## src/rtl/stream_gearbox_if.sv

```systemverilog
// Strobe-stream bundle between a word source, the gearbox and a word sink.
interface stream_gearbox_if #(
    parameter int unsigned IN_LEN  = 8,
    parameter int unsigned OUT_LEN = 12
);
    logic               inclk;
    logic [IN_LEN-1:0]  in;
    logic               done_in;
    logic               in_ready;
    logic               outclk;
    logic [OUT_LEN-1:0] out;
    logic               done_out;
    logic               overflow;
    logic               idle;

    // Source side: presents words and end-of-stream, observes status.
    modport master (
        output inclk, in, done_in,
        input  in_ready, outclk, out, done_out, overflow, idle
    );

    // Gearbox side.
    modport slave (
        input  inclk, in, done_in,
        output in_ready, outclk, out, done_out, overflow, idle
    );
endinterface

```

## src/rtl/stream_gearbox.sv

```systemverilog
// Width converter for strobed word streams with flush, backpressure and overflow flag.
// Bits are kept internally in MSB-first order (oldest bit highest); LSB-first mode
// bit-reverses each word on the way in and on the way out.
module stream_gearbox #(
    parameter int unsigned IN_LEN    = 8,
    parameter int unsigned OUT_LEN   = 12,
    parameter bit          MSB_FIRST = 1'b1
) (
    input logic              clk,
    input logic              reset,
    stream_gearbox_if.slave  bus
);
    localparam int unsigned W  = IN_LEN + OUT_LEN;
    localparam int unsigned CW = $clog2(W + 1);
    localparam logic [CW-1:0] OutLenC = CW'(OUT_LEN);
    localparam logic [CW-1:0] InLenC  = CW'(IN_LEN);

    logic [W-1:0]       acc_q, acc_d, acc_bits;
    logic [CW-1:0]      cnt_q, cnt_d, acc_cnt;
    logic               flush_q, flush_d, flush_act;
    logic [OUT_LEN-1:0] out_q, out_d, word, word_ord;
    logic               outclk_q, outclk_d;
    logic               done_q, done_d;
    logic               ovf_q, ovf_d;
    logic               in_ready, accept;
    logic [IN_LEN-1:0]  in_bits;

    assign in_ready     = !flush_q && (cnt_q <= OutLenC);
    assign accept       = bus.inclk && in_ready;
    assign bus.in_ready = in_ready;
    assign bus.outclk   = outclk_q;
    assign bus.out      = out_q;
    assign bus.done_out = done_q;
    assign bus.overflow = ovf_q;
    assign bus.idle     = (cnt_q == '0) && !flush_q;

    // Put the incoming word into internal (earliest-bit-first = MSB) order.
    always_comb begin
        in_bits = '0;
        for (int i = 0; i < int'(IN_LEN); i++) begin
            in_bits[i] = MSB_FIRST ? bus.in[i] : bus.in[int'(IN_LEN) - 1 - i];
        end
    end

    // Accumulate, pick the oldest OUT_LEN bits or the zero-padded remainder on flush.
    always_comb begin
        acc_bits  = accept ? {acc_q[OUT_LEN-1:0], in_bits} : acc_q;
        acc_cnt   = cnt_q + (accept ? InLenC : '0);
        flush_act = flush_q || bus.done_in;
        acc_d     = acc_bits;
        cnt_d     = acc_cnt;
        flush_d   = flush_act;
        outclk_d  = 1'b0;
        done_d    = 1'b0;
        word      = '0;
        ovf_d     = ovf_q || (bus.inclk && !in_ready);
        if (acc_cnt >= OutLenC) begin
            word     = OUT_LEN'(acc_bits >> (acc_cnt - OutLenC));
            outclk_d = 1'b1;
            cnt_d    = acc_cnt - OutLenC;
        end else if (flush_act && acc_cnt != '0) begin
            // Remainder lands in the top bits; the low (latest) positions are zero.
            word     = OUT_LEN'(acc_bits << (OutLenC - acc_cnt));
            outclk_d = 1'b1;
            cnt_d    = '0;
        end else if (flush_act) begin
            done_d  = 1'b1;
            flush_d = 1'b0;
        end
    end

    // Map the internal word back to the external bit order; hold out between words.
    always_comb begin
        word_ord = '0;
        for (int i = 0; i < int'(OUT_LEN); i++) begin
            word_ord[i] = MSB_FIRST ? word[i] : word[int'(OUT_LEN) - 1 - i];
        end
        out_d = outclk_d ? word_ord : out_q;
    end

    // State and output registers with synchronous reset.
    always_ff @(posedge clk) begin
        if (reset) begin
            acc_q    <= '0;
            cnt_q    <= '0;
            flush_q  <= 1'b0;
            out_q    <= '0;
            outclk_q <= 1'b0;
            done_q   <= 1'b0;
            ovf_q    <= 1'b0;
        end else begin
            acc_q    <= acc_d;
            cnt_q    <= cnt_d;
            flush_q  <= flush_d;
            out_q    <= out_d;
            outclk_q <= outclk_d;
            done_q   <= done_d;
            ovf_q    <= ovf_d;
        end
    end
endmodule

```

## src/flat_wrapper.sv

```systemverilog
// flat-port wrapper written by rule: the top's interface ports become plain ports
module stream_gearbox_flat 
#(
    parameter int unsigned IN_LEN    = 8,
    parameter int unsigned OUT_LEN   = 12,
    parameter bit          MSB_FIRST = 1'b1
)
  (clk, reset, bus_inclk, bus_in, bus_done_in, bus_in_ready, bus_outclk, bus_out, bus_done_out, bus_overflow, bus_idle);
  stream_gearbox_if #(.IN_LEN(IN_LEN), .OUT_LEN(OUT_LEN)) bus_i ();
  input logic clk;
  input logic reset;
  input wire logic [$bits(bus_i.inclk)-1:0] bus_inclk;
  input wire logic [$bits(bus_i.in)-1:0] bus_in;
  input wire logic [$bits(bus_i.done_in)-1:0] bus_done_in;
  output wire logic [$bits(bus_i.in_ready)-1:0] bus_in_ready;
  output wire logic [$bits(bus_i.outclk)-1:0] bus_outclk;
  output wire logic [$bits(bus_i.out)-1:0] bus_out;
  output wire logic [$bits(bus_i.done_out)-1:0] bus_done_out;
  output wire logic [$bits(bus_i.overflow)-1:0] bus_overflow;
  output wire logic [$bits(bus_i.idle)-1:0] bus_idle;
  assign bus_i.inclk = bus_inclk;
  assign bus_i.in = bus_in;
  assign bus_i.done_in = bus_done_in;
  assign bus_in_ready = bus_i.in_ready;
  assign bus_outclk = bus_i.outclk;
  assign bus_out = bus_i.out;
  assign bus_done_out = bus_i.done_out;
  assign bus_overflow = bus_i.overflow;
  assign bus_idle = bus_i.idle;
  stream_gearbox #(.IN_LEN(IN_LEN), .OUT_LEN(OUT_LEN), .MSB_FIRST(MSB_FIRST)) u_core (.clk(clk), .reset(reset), .bus(bus_i));
endmodule
```

## config.mk

```make
export PLATFORM = ihp-sg13g2
export DESIGN_NAME = stream_gearbox_flat
export DESIGN_NICKNAME = d
export VERILOG_FILES = /design/src/rtl/stream_gearbox_if.sv /design/src/rtl/stream_gearbox.sv /design/src/flat_wrapper.sv
export SDC_FILE = /design/constraint.sdc
export NUM_CORES = 1
export LEC_CHECK = 0
export ABC_AREA = 1
export BUFFER_PORTS_ARGS = -buffer_cell sg13g2_buf_4
export CELL_PAD_IN_SITES_DETAIL_PLACEMENT = 0
export CELL_PAD_IN_SITES_GLOBAL_PLACEMENT = 1
export CORE_AREA = 20 20 120 123
export DETAILED_ROUTE_END_ITERATION = 8
export DIE_AREA = 0 0 140 143
export PLACE_DENSITY_LB_ADDON = 0.05
export SLEW_MARGIN = 20
export SYNTH_ARGS = -nofsm -noshare
export SYNTH_HDL_FRONTEND = slang
export SYNTH_SLANG_ARGS = --single-unit
```

## constraint.sdc

```tcl
create_clock -name clk -period 1.9 [get_ports clk]
set_clock_uncertainty 0.05 [all_clocks]
set_input_delay 0.38 -clock clk [delete_from_list [all_inputs] [get_ports clk]]
set_output_delay 0.38 -clock clk [all_outputs]
set_load 0.005 [all_outputs]
```

==> results of run 1 <==
==> cell type report <==
type                            count  area (µm²)
Timing Repair Buffer               49         559
Sequential cell                    39        1910
Clock inverter                      1        5.44
Clock buffer                        9         131
Multi-Input combinational cell    274        2180
Inverter                           29         160
Tie cell                           39         283
Fill cell                         620        4580
==> cells in the mapped netlist <==
cell | count | area, µm²
nand2_1 | 136 | 987
tiehi | 1 | 7.26
nand2_2 | 6 | 65.3
nand3_1 | 30 | 272
xnor2_1 | 1 | 14.5
dfrbpq_1 | 39 | 1910
inv_1 | 28 | 152
buf_8 | 2 | 47.2
nor2b_1 | 4 | 36.3
nor3_1 | 5 | 45.4
nor3_2 | 2 | 32.7
buf_1 | 9 | 65.3
buf_2 | 4 | 36.3
inv_2 | 1 | 7.26
nand2b_1 | 7 | 63.5
nor2b_2 | 1 | 12.7
a21oi_2 | 1 | 14.5
o21ai_1 | 13 | 118
nor2_1 | 59 | 428
nor2_2 | 5 | 54.4
a21oi_1 | 4 | 36.3
==> worst max-delay path by stage <==
stage | from | endpoint | slack, ps | cells past startpoint
global placement | bus_inclk | u_core.bus.out[11] | 190 | 13
finish | u_core.cnt_q[4] | u_core.bus.out[3] | 360 | 13
CTS | u_core.flush_q | u_core.bus.out[11] | 340 | 13
detailed placement | bus_inclk | u_core.bus.out[11] | 180 | 13
global route | u_core.cnt_q[4] | u_core.bus.out[3] | 170 | 13
floorplan | bus_inclk | u_core.bus.done_out | 460 | 8
==> sequential cells by signal, indices dropped and copies added (netlist names) <==
signal and cells:
u_core.acc_q 20, u_core.bus.out 12, u_core.cnt_q 3, u_core.bus.done_out 1, u_core.bus.outclk 1, u_core.bus.overflow 1, u_core.flush_q 1
==> metal layers <==
layer	track usage, %	vias to the layer above	share of wire (%)
Metal5	0	-	0
Metal4	0	0	2.3
Metal3	10.7	44	44
Metal2	17.7	1012	53
Metal1	-	1255	-
==> critical path, stage by stage (launching register included) <==
cell	delay (ps)
dfrbpq_1	230
nor2_2	70
nand2_2	40
buf_1	200
buf_1	220
nand2_1	140
nand3_1	80
nand2_1	100
nand2_1	60
nand2_1	60
nand2_1	40
nand2_1	60
nand2_1	40
nand2_1	40
==> report_power, final <==
| part | switching [mW] | internal (mW) |
|---|---|---|
| logic | 0.199 | 0.106 |
| clock network | 0.192 | 0.175 |
| registers | 0.0131 | 1.17 |
==> metrics by stage <==
stage / area (µm²) / utilization [%] / setup WS [ps] / instances
floorplan: 4680 / - / 459 / 396
global route: 5230 / 53.3 / 173 / 440
detailed placement: 5090 / 51.9 / 183 / 430
global placement: 5090 / 51.9 / 192 / 430
CTS: 5230 / 53.3 / 344 / 440
finish: 5230 / 53.3 / 363 / 440
==> kinds of logic after synthesis <==
group                     after synthesis
AOI/OAI and AO/OA                      18
xor gates and xnor gates                1
buffers and inverters                  44
DFF                                    39
other                                   1
and+or+nand+nor                       255
==> metrics.yaml, run 1 <==
drt:
  wl_per_cell_um: 21.4
  firstDrtPassIters: 4
  vias_per_cell: 5.25
  wl_metal4_um: 219
  routed-wl-metal3_um: 4190
  final_antenna_net_count: 0
  routed_wl_um: 9430
  num_vias: 2311
  wl_metal2_um: 5010
  drc: 0
  drt_iter0_drc: 77
clock_tree:
  insertion_delay_ps: 230
  cts_tree: "done"
  cts_hold_buf: 0
  post-cts-setup-buffers: 0
  htreeDepth: 3
  post_cts_resized: 0
  cts_buffer_depth: 2
  clkSinkCount: 39
  path_clk_slew_ps: 40
  root_buffer: "buf_4"
  cts-buffers-inserted: 9
min_path:
  min_to: "u_core.bus.overflow"
  worst_hold_path.num_cells: 2
  worstHoldPathType: "flip-flop to flip-flop"
  min_from: "u_core.bus.overflow"
synthesis:
  synth-seq-cells: 39
  ys_types: 21
  seq_area_frac_synth_pct: 43.4
  synth_cells: 358
  synth_comb_area_leader: "simple AND/OR/NAND/NOR gates"
  avgSynthCellArea_um2: 12.3
  synth_mux_area_share_pct: 0
  yosysWarnings: 1
  yosys.area_share.simple_pct: 45.3
  synth_compound_area_share_pct: 3.83
  synth_xor_area_share_pct: 0.329
  netlist_area_um2: 4410
timing:
  drv_fanout: 0
  hold_ws_ps: 239
  setup_viol: 0
  worst_pin_slew_ps: 278
  tns_ps: 0
  hold_violations: 0
  slew_headroom_pct: 88.9
  max_clock_freq_mhz: 650
  fin_crit_sh_pct: 80.9
  finalCriticalPeriod_ps: 1540
  rsz0062_at_grt: "no"
  drv_slew: 0
power:
  ir_worst_vdd_uv: 6340
  p_leak_nw: 301
  finalPower_mw: 1.85
  power_density_nw_per_um2: 354
placement:
  gp_congestion: 0.480
  portBuffers: 28
  place_hpwl_um: 7710
final_layout:
  drive_gt1_share_pct: 12.0
  final_cell_mix: "nand2_1 (136), nor2_1 (59), dfrbpq_1 (39), tiehi (39), buf_4 (37)"
  fin_nets: 453
  syn_to_final_growth_pct: 18.6
  layout_commonest_cell: "nand2_1"
  diodes: 0
worst_setup_path:
  crit_path_start_kind: "flip-flop"
  critical_path_required_ps: 1970
  r2r_cells: 13
  regToRegSetupSlack_ps: 360
  worstSetupPathType: "flip-flop to flip-flop"
  worstReg2RegEnd: "u_core.bus.out[3]"
  setup.worst_path.end_class: "flip-flop"
  worstPathArrival_ps: 1610
  critical_path_peak_fanout: 8
  r2r-start: "u_core.cnt_q[4]"
global_route:
  grt_overflow: 0
  antenna_found_initial: 0
  grt_pass1_wl_um: 15000
  grt_pass1_vias: 2417
  grt_max_degree: 9
  track_usage_pct: 6.87
floorplan:
  rows: 26
  core_area_um2: 9810
  start_util_pct: 44.9
  die_area_um2: 20000
  ios: 29
  die_w_um: 140
  fp.dieH_um: 143
  n_tap_cell: 0
run_status:
  status: "finished clean"
job:
  drv_cap: 0
(Power assumes the default switching activity.)
==> inputs of run 2 (changes only) <==
Settings changed: CORE_AREA 20 20 120 123 to 20 20 126 129, DIE_AREA 0 0 140 143 to 0 0 146 149.
Clock period 1.9 ns to 1.2 ns, I/O delays scaled along.
==> run 2 against run 1 <==
Critical path depth decreased by 1. Non-clock buffer count increased by 85. Sequential share of layout area decreased by 6.0 points. Clock-buffer cell count increased by 6. The run now ends with setup timing unresolved. Setup slack got worse by 480 ps. Total power increased by 73%. Die area increased by 8.7%. First-iteration DRC count increased by 68%. Worst hold slack got worse by 110 ps. Flip-flop and latch count unchanged. Cell count increased by 21%. Routed wire length increased by 7.1%.
==> metrics.yaml, run 2 (synthesis gave the netlist of run 1 again) <==
drt:
  final_antenna_net_count: 0
  drt_iter0_drc: 129
  vias_per_cell: 4.73
  wl_metal4_um: 165
  wl_metal2_um: 5610
  drc: 0
  routed-wl-metal3_um: 4320
  topRoutingLayerUsed: "Metal4"
  num_vias: 2511
  firstDrtPassIters: 4
  routed_wl_um: 10100
  wl_per_cell_um: 19.0
floorplan:
  core_area_um2: 11200
  start_util_pct: 39.4
  ios: 29
  die_w_um: 146
  fp.dieH_um: 149
  rows: 28
  n_tap_cell: 0
  die_area_um2: 21800
final_layout:
  final_util_pct: 56.2
  drive_gt1_share_pct: 23.2
  top_register: "u_core.acc_q"
  fin_nets: 538
  largest_register_ffs: 20
  fill_cells: 728
  syn_to_final_growth_pct: 42.4
  diodes: 0
  layout_commonest_cell: "nand2_1"
  final_cell_mix: "nand2_1 (113), buf_1 (78), nor2_1 (53)"
worst_setup_path:
  worstPathArrival_ps: 1380
  crit_path_cell_trace: "nor2_2, nand3_1, buf_2, nand2_2, nand2_2, buf_2, buf_1, nor2_1, o21ai_1, nand2_1, nand2_1, nand2_1"
  setup.worst_path.end_class: "flip-flop"
  critical_path_required_ps: 1260
  worstSetupPathType: "flip-flop to flip-flop"
  r2r_cells: 12
  cp_slowest_cell: "dfrbpq_2"
  cpPeakStageDelay_ps: 190
  crit_top_cell: "nand2_1"
  critical_path_peak_fanout: 4
  crit_path_start_kind: "flip-flop"
min_path:
  worst_hold_path.num_cells: 2
  worstHoldPathType: "input pin to flip-flop"
timing:
  hold_violations: 0
  hold_ws_ps: 131
  worst_pin_slew_ps: 258
  finalCriticalPeriod_ps: 1320
  setup_viol: 14
  fin_ws_ps: -119
  max_clock_freq_mhz: 758
  drv_fanout: 0
  drv_slew: 0
  fin_crit_sh_pct: 110
  slew_headroom_pct: 89.7
  rsz0062_at_grt: "yes"
placement:
  portBuffers: 28
  place_hpwl_um: 7900
  gp_congestion: 0.477
clock_tree:
  cts-buffers-inserted: 9
  cts_buffer_depth: 2
  path_clk_slew_ps: 40
  root_buffer: "buf_4"
  cts_hold_buf: 0
  cts_tree: "done"
  clkSinkCount: 39
  insertion_delay_ps: 240
  htreeDepth: 3
global_route:
  antenna_found_initial: 0
  grt_overflow: 0
  grt_pass1_wl_um: 15700
  grt_pass1_vias: 2525
  grt_max_degree: 9
  track_usage_pct: 6.54
run_status:
  status: "finished, violations left"
  violations: "setup timing"
job:
  drv_cap: 0
power:
  ir_worst_vdd_uv: 6020
  power_density_nw_per_um2: 510
  p_leak_nw: 326
==> run 2: final timing paths <==
| check | start | endpoint | slack, ps |
|---|---|---|---|
| max | u_core.cnt_q[4] | u_core.bus.out[8] | -120 |
| min | reset | u_core.flush_q | 130 |
| max reg2reg | u_core.cnt_q[4] | u_core.bus.out[8] | -120 |
| min reg2reg | u_core.bus.overflow | u_core.bus.overflow | 250 |
==> run 2: final cells by class <==
type,instances,area [µm²],share of cell area [%]
repair buffers,134,1430,22.8
flip-flops and latches,39,1910,30.5
tie cells,39,283,4.51
clock buffers,15,174,2.78
clock inverters,1,5.44,0.0867
multi-input cells,274,2300,36.7
inverters,29,169,2.69
==> run 2: critical path, delay by kind of cell, from the launching register on <==
kind / cells / cell delay (ps)
AND/OR/NAND/NOR: 8 / 560
AO/OA/AOI/OAI: 1 / 90
flip-flops: 1 / 190
buffers and inverters: 3 / 310
==> run 2: metrics by stage <==
stage / cell area (µm²) / TNS (ps) / worst slack, ps / cells / total power [mW]
after floorplan: 4710 / -483 / -55.5 / 396 / 2.21
after global placement: 5740 / -2260 / -249 / 495 / 2.49
after detailed placement: 5740 / -2390 / -260 / 495 / 2.49
after CTS: 6160 / -1110 / -101 / 526 / 3.22
after global routing: 6280 / -2550 / -191 / 531 / 3.36
final: 6280 / -1340 / -119 / 531 / 3.20
==> run 2: report_power, final <==
part           switching [mW]  internal (mW)
Combinational           0.365          0.300
Clock                   0.338          0.334
Sequential             0.0180           1.84
==> run 2: layer usage <==
layer	track usage, %	vias to the layer above
Metal1	-	1438
Metal3	10.2	26
Metal5	0	-
Metal2	16.9	1047
Metal4	0	0
==> run 2: repair_timing <==
| item | in CTS | in global routing |
|---|---|---|
| resized for setup | 26 | 17 |
| endpoints found under the setup margin | 15 | 16 |
| endpoints found under the hold margin | 0 | 0 |
| setup buffers | 16 | 8 |
| pin swaps | 20 | 12 |
==> inputs of run 3 (changes only) <==
Settings changed: CAP_MARGIN set to 20, REMOVE_ABC_BUFFERS set to 1, SKIP_LAST_GASP set to 1.
==> run 3 against run 2 <==
First-iteration DRC count rose by 3.9%. Total power shrank 3.3%. Clock-buffer cell count down 6. Die area unchanged. Critical path type unchanged. Global-route usage grew 0.088 points. The run still ends with setup timing unresolved. Setup slack got worse by 24 ps. Sequential share of layout area is 0.82 points higher. Non-clock buffer count increased by 3. Cell count decreased by 0.56%. Clock power decreased by 13%. Sequential power barely moved. Via count rose by 1.3%.
==> metrics.yaml, run 3 (synthesis gave the netlist of run 1 again) <==
clock_tree:
  cts-buffers-inserted: 9
  clkSinkCount: 39
  root_buffer: "buf_4"
  cts_buffer_depth: 2
  htreeDepth: 3
  path_clk_slew_ps: 40
  insertion_delay_ps: 230
  cts_tree: "done"
floorplan:
  start_util_pct: 39.4
  rows: 28
  fp.dieH_um: 149
  n_tap_cell: 0
  die_w_um: 146
  die_area_um2: 21800
  core_area_um2: 11200
  ios: 29
min_path:
  worstHoldPathType: "input pin to flip-flop"
drt:
  wl_per_cell_um: 18.8
  routed_wl_um: 9950
  firstDrtPassIters: 4
  num_vias: 2544
  drc: 0
  final_antenna_net_count: 0
  vias_per_cell: 4.82
  drt_iter0_drc: 134
global_route:
  grt_pass1_wl_um: 15900
  track_usage_pct: 6.63
  antenna_found_initial: 0
  grt_max_degree: 9
  grt_pass1_vias: 2573
  grt_overflow: 0
timing:
  worst_pin_slew_ps: 220
  max_clock_freq_mhz: 745
  setup_viol: 17
  drv_fanout: 0
  finalCriticalPeriod_ps: 1340
  fin_crit_sh_pct: 112
  rsz0062_at_grt: "yes"
  hold_violations: 0
  drv_slew: 0
  hold_ws_ps: 108
  slew_headroom_pct: 91.2
  tns_ps: -1580
  fin_ws_ps: -143
power:
  p_leak_nw: 339
  intPower_mw: 2.41
  power_frac_seq_pct: 60.3
  pwr-share-clk_pct: 19.0
  ir_worst_vdd_uv: 9760
  p_switching_mw: 0.677
  power.share.switching_pct: 21.9
  power_density_nw_per_um2: 506
  finalPower_mw: 3.09
  pwr-share-comb_pct: 20.7
placement:
  post-place-ws_ps: -178
  portBuffers: 28
  place_hpwl_um: 7960
  gp_congestion: 0.480
  dp_cells: 498
  placed_cell_area_um2: 5740
final_layout:
  diodes: 0
  layout.cells.non_filler: 528
  drive_gt1_share_pct: 17.0
  syn_to_final_growth_pct: 38.5
  final_area_um2: 6110
  final_cell_mix: "nand2_1 (133), buf_1 (81), nor2_1 (59)"
  largest_register_ffs: 20
  fin_nets: 541
  final_util_pct: 54.6
  top_register: "u_core.acc_q"
  layout_commonest_cell: "nand2_1"
run_status:
  status: "finished, violations left"
  violations: "setup timing"
worst_setup_path:
  regToRegSetupSlack_ps: -140
  critical_path_peak_fanout: 5
  crit_path_start_kind: "flip-flop"
  worstSetupPathType: "flip-flop to flip-flop"
  critical_path_required_ps: 1270
  setup.worst_path.end_class: "flip-flop"
  worstPathArrival_ps: 1410
job:
  drv_cap: 0
==> run 3: timing repair <==
action,4_1_cts,5_1_grt
setup buffers,14,9
setup endpoints to repair,15,20
pin swaps,3,5
gates resized for setup,3,15
hold buffers,0,0
cloned,0,0
==> run 3: layer usage <==
layer / wire length [µm] / share of wire (%) / GRT usage [%]
Metal4: 245 / 2.5 / 0
Metal3: 4020 / 40 / 9.83
Metal2: 5680 / 57 / 17.8
Metal5: 0 / 0 / 0
==> run 3: path summary, 6_finish.rpt <==
kind | start | endpoint | cells after the start
max | u_core.flush_q | u_core.bus.out[5] | 13
min | reset | u_core.flush_q | 2
max reg2reg | u_core.flush_q | u_core.bus.out[5] | 13
min reg2reg | u_core.bus.overflow | u_core.bus.overflow | 2
==> run 3: area by class of cell <==
type / instances / area, µm²
flip-flops and latches: 39 / 1910
multi-input cells: 274 / 2200
clock inverters: 1 / 5.44
inverters: 29 / 167
fillers: 707 / 5070
clock buffers: 9 / 131
repair buffers: 137 / 1410
tie cells: 39 / 283
==> run 3: power groups by stage <==
stage	clock [mW]	combinational (mW)	sequential (mW)
floorplan	0	0.294	1.88
global placement	0	0.598	1.89
detailed placement	0	0.598	1.89
CTS	0.618	0.612	1.86
global route	0.672	0.716	1.87
finish	0.587	0.641	1.86
==> run 3: worst max-delay path: stages, from the launching register on <==
cell	delay (ps)
dfrbpq_2	190
nor2_2	100
nand3_1	130
buf_2	110
nand2_2	70
nand2_2	110
buf_2	120
nor2_1	60
nor2_1	40
nand2_1	50
nand2_1	50
nand2_1	40
nand2_1	60
nand2_1	30
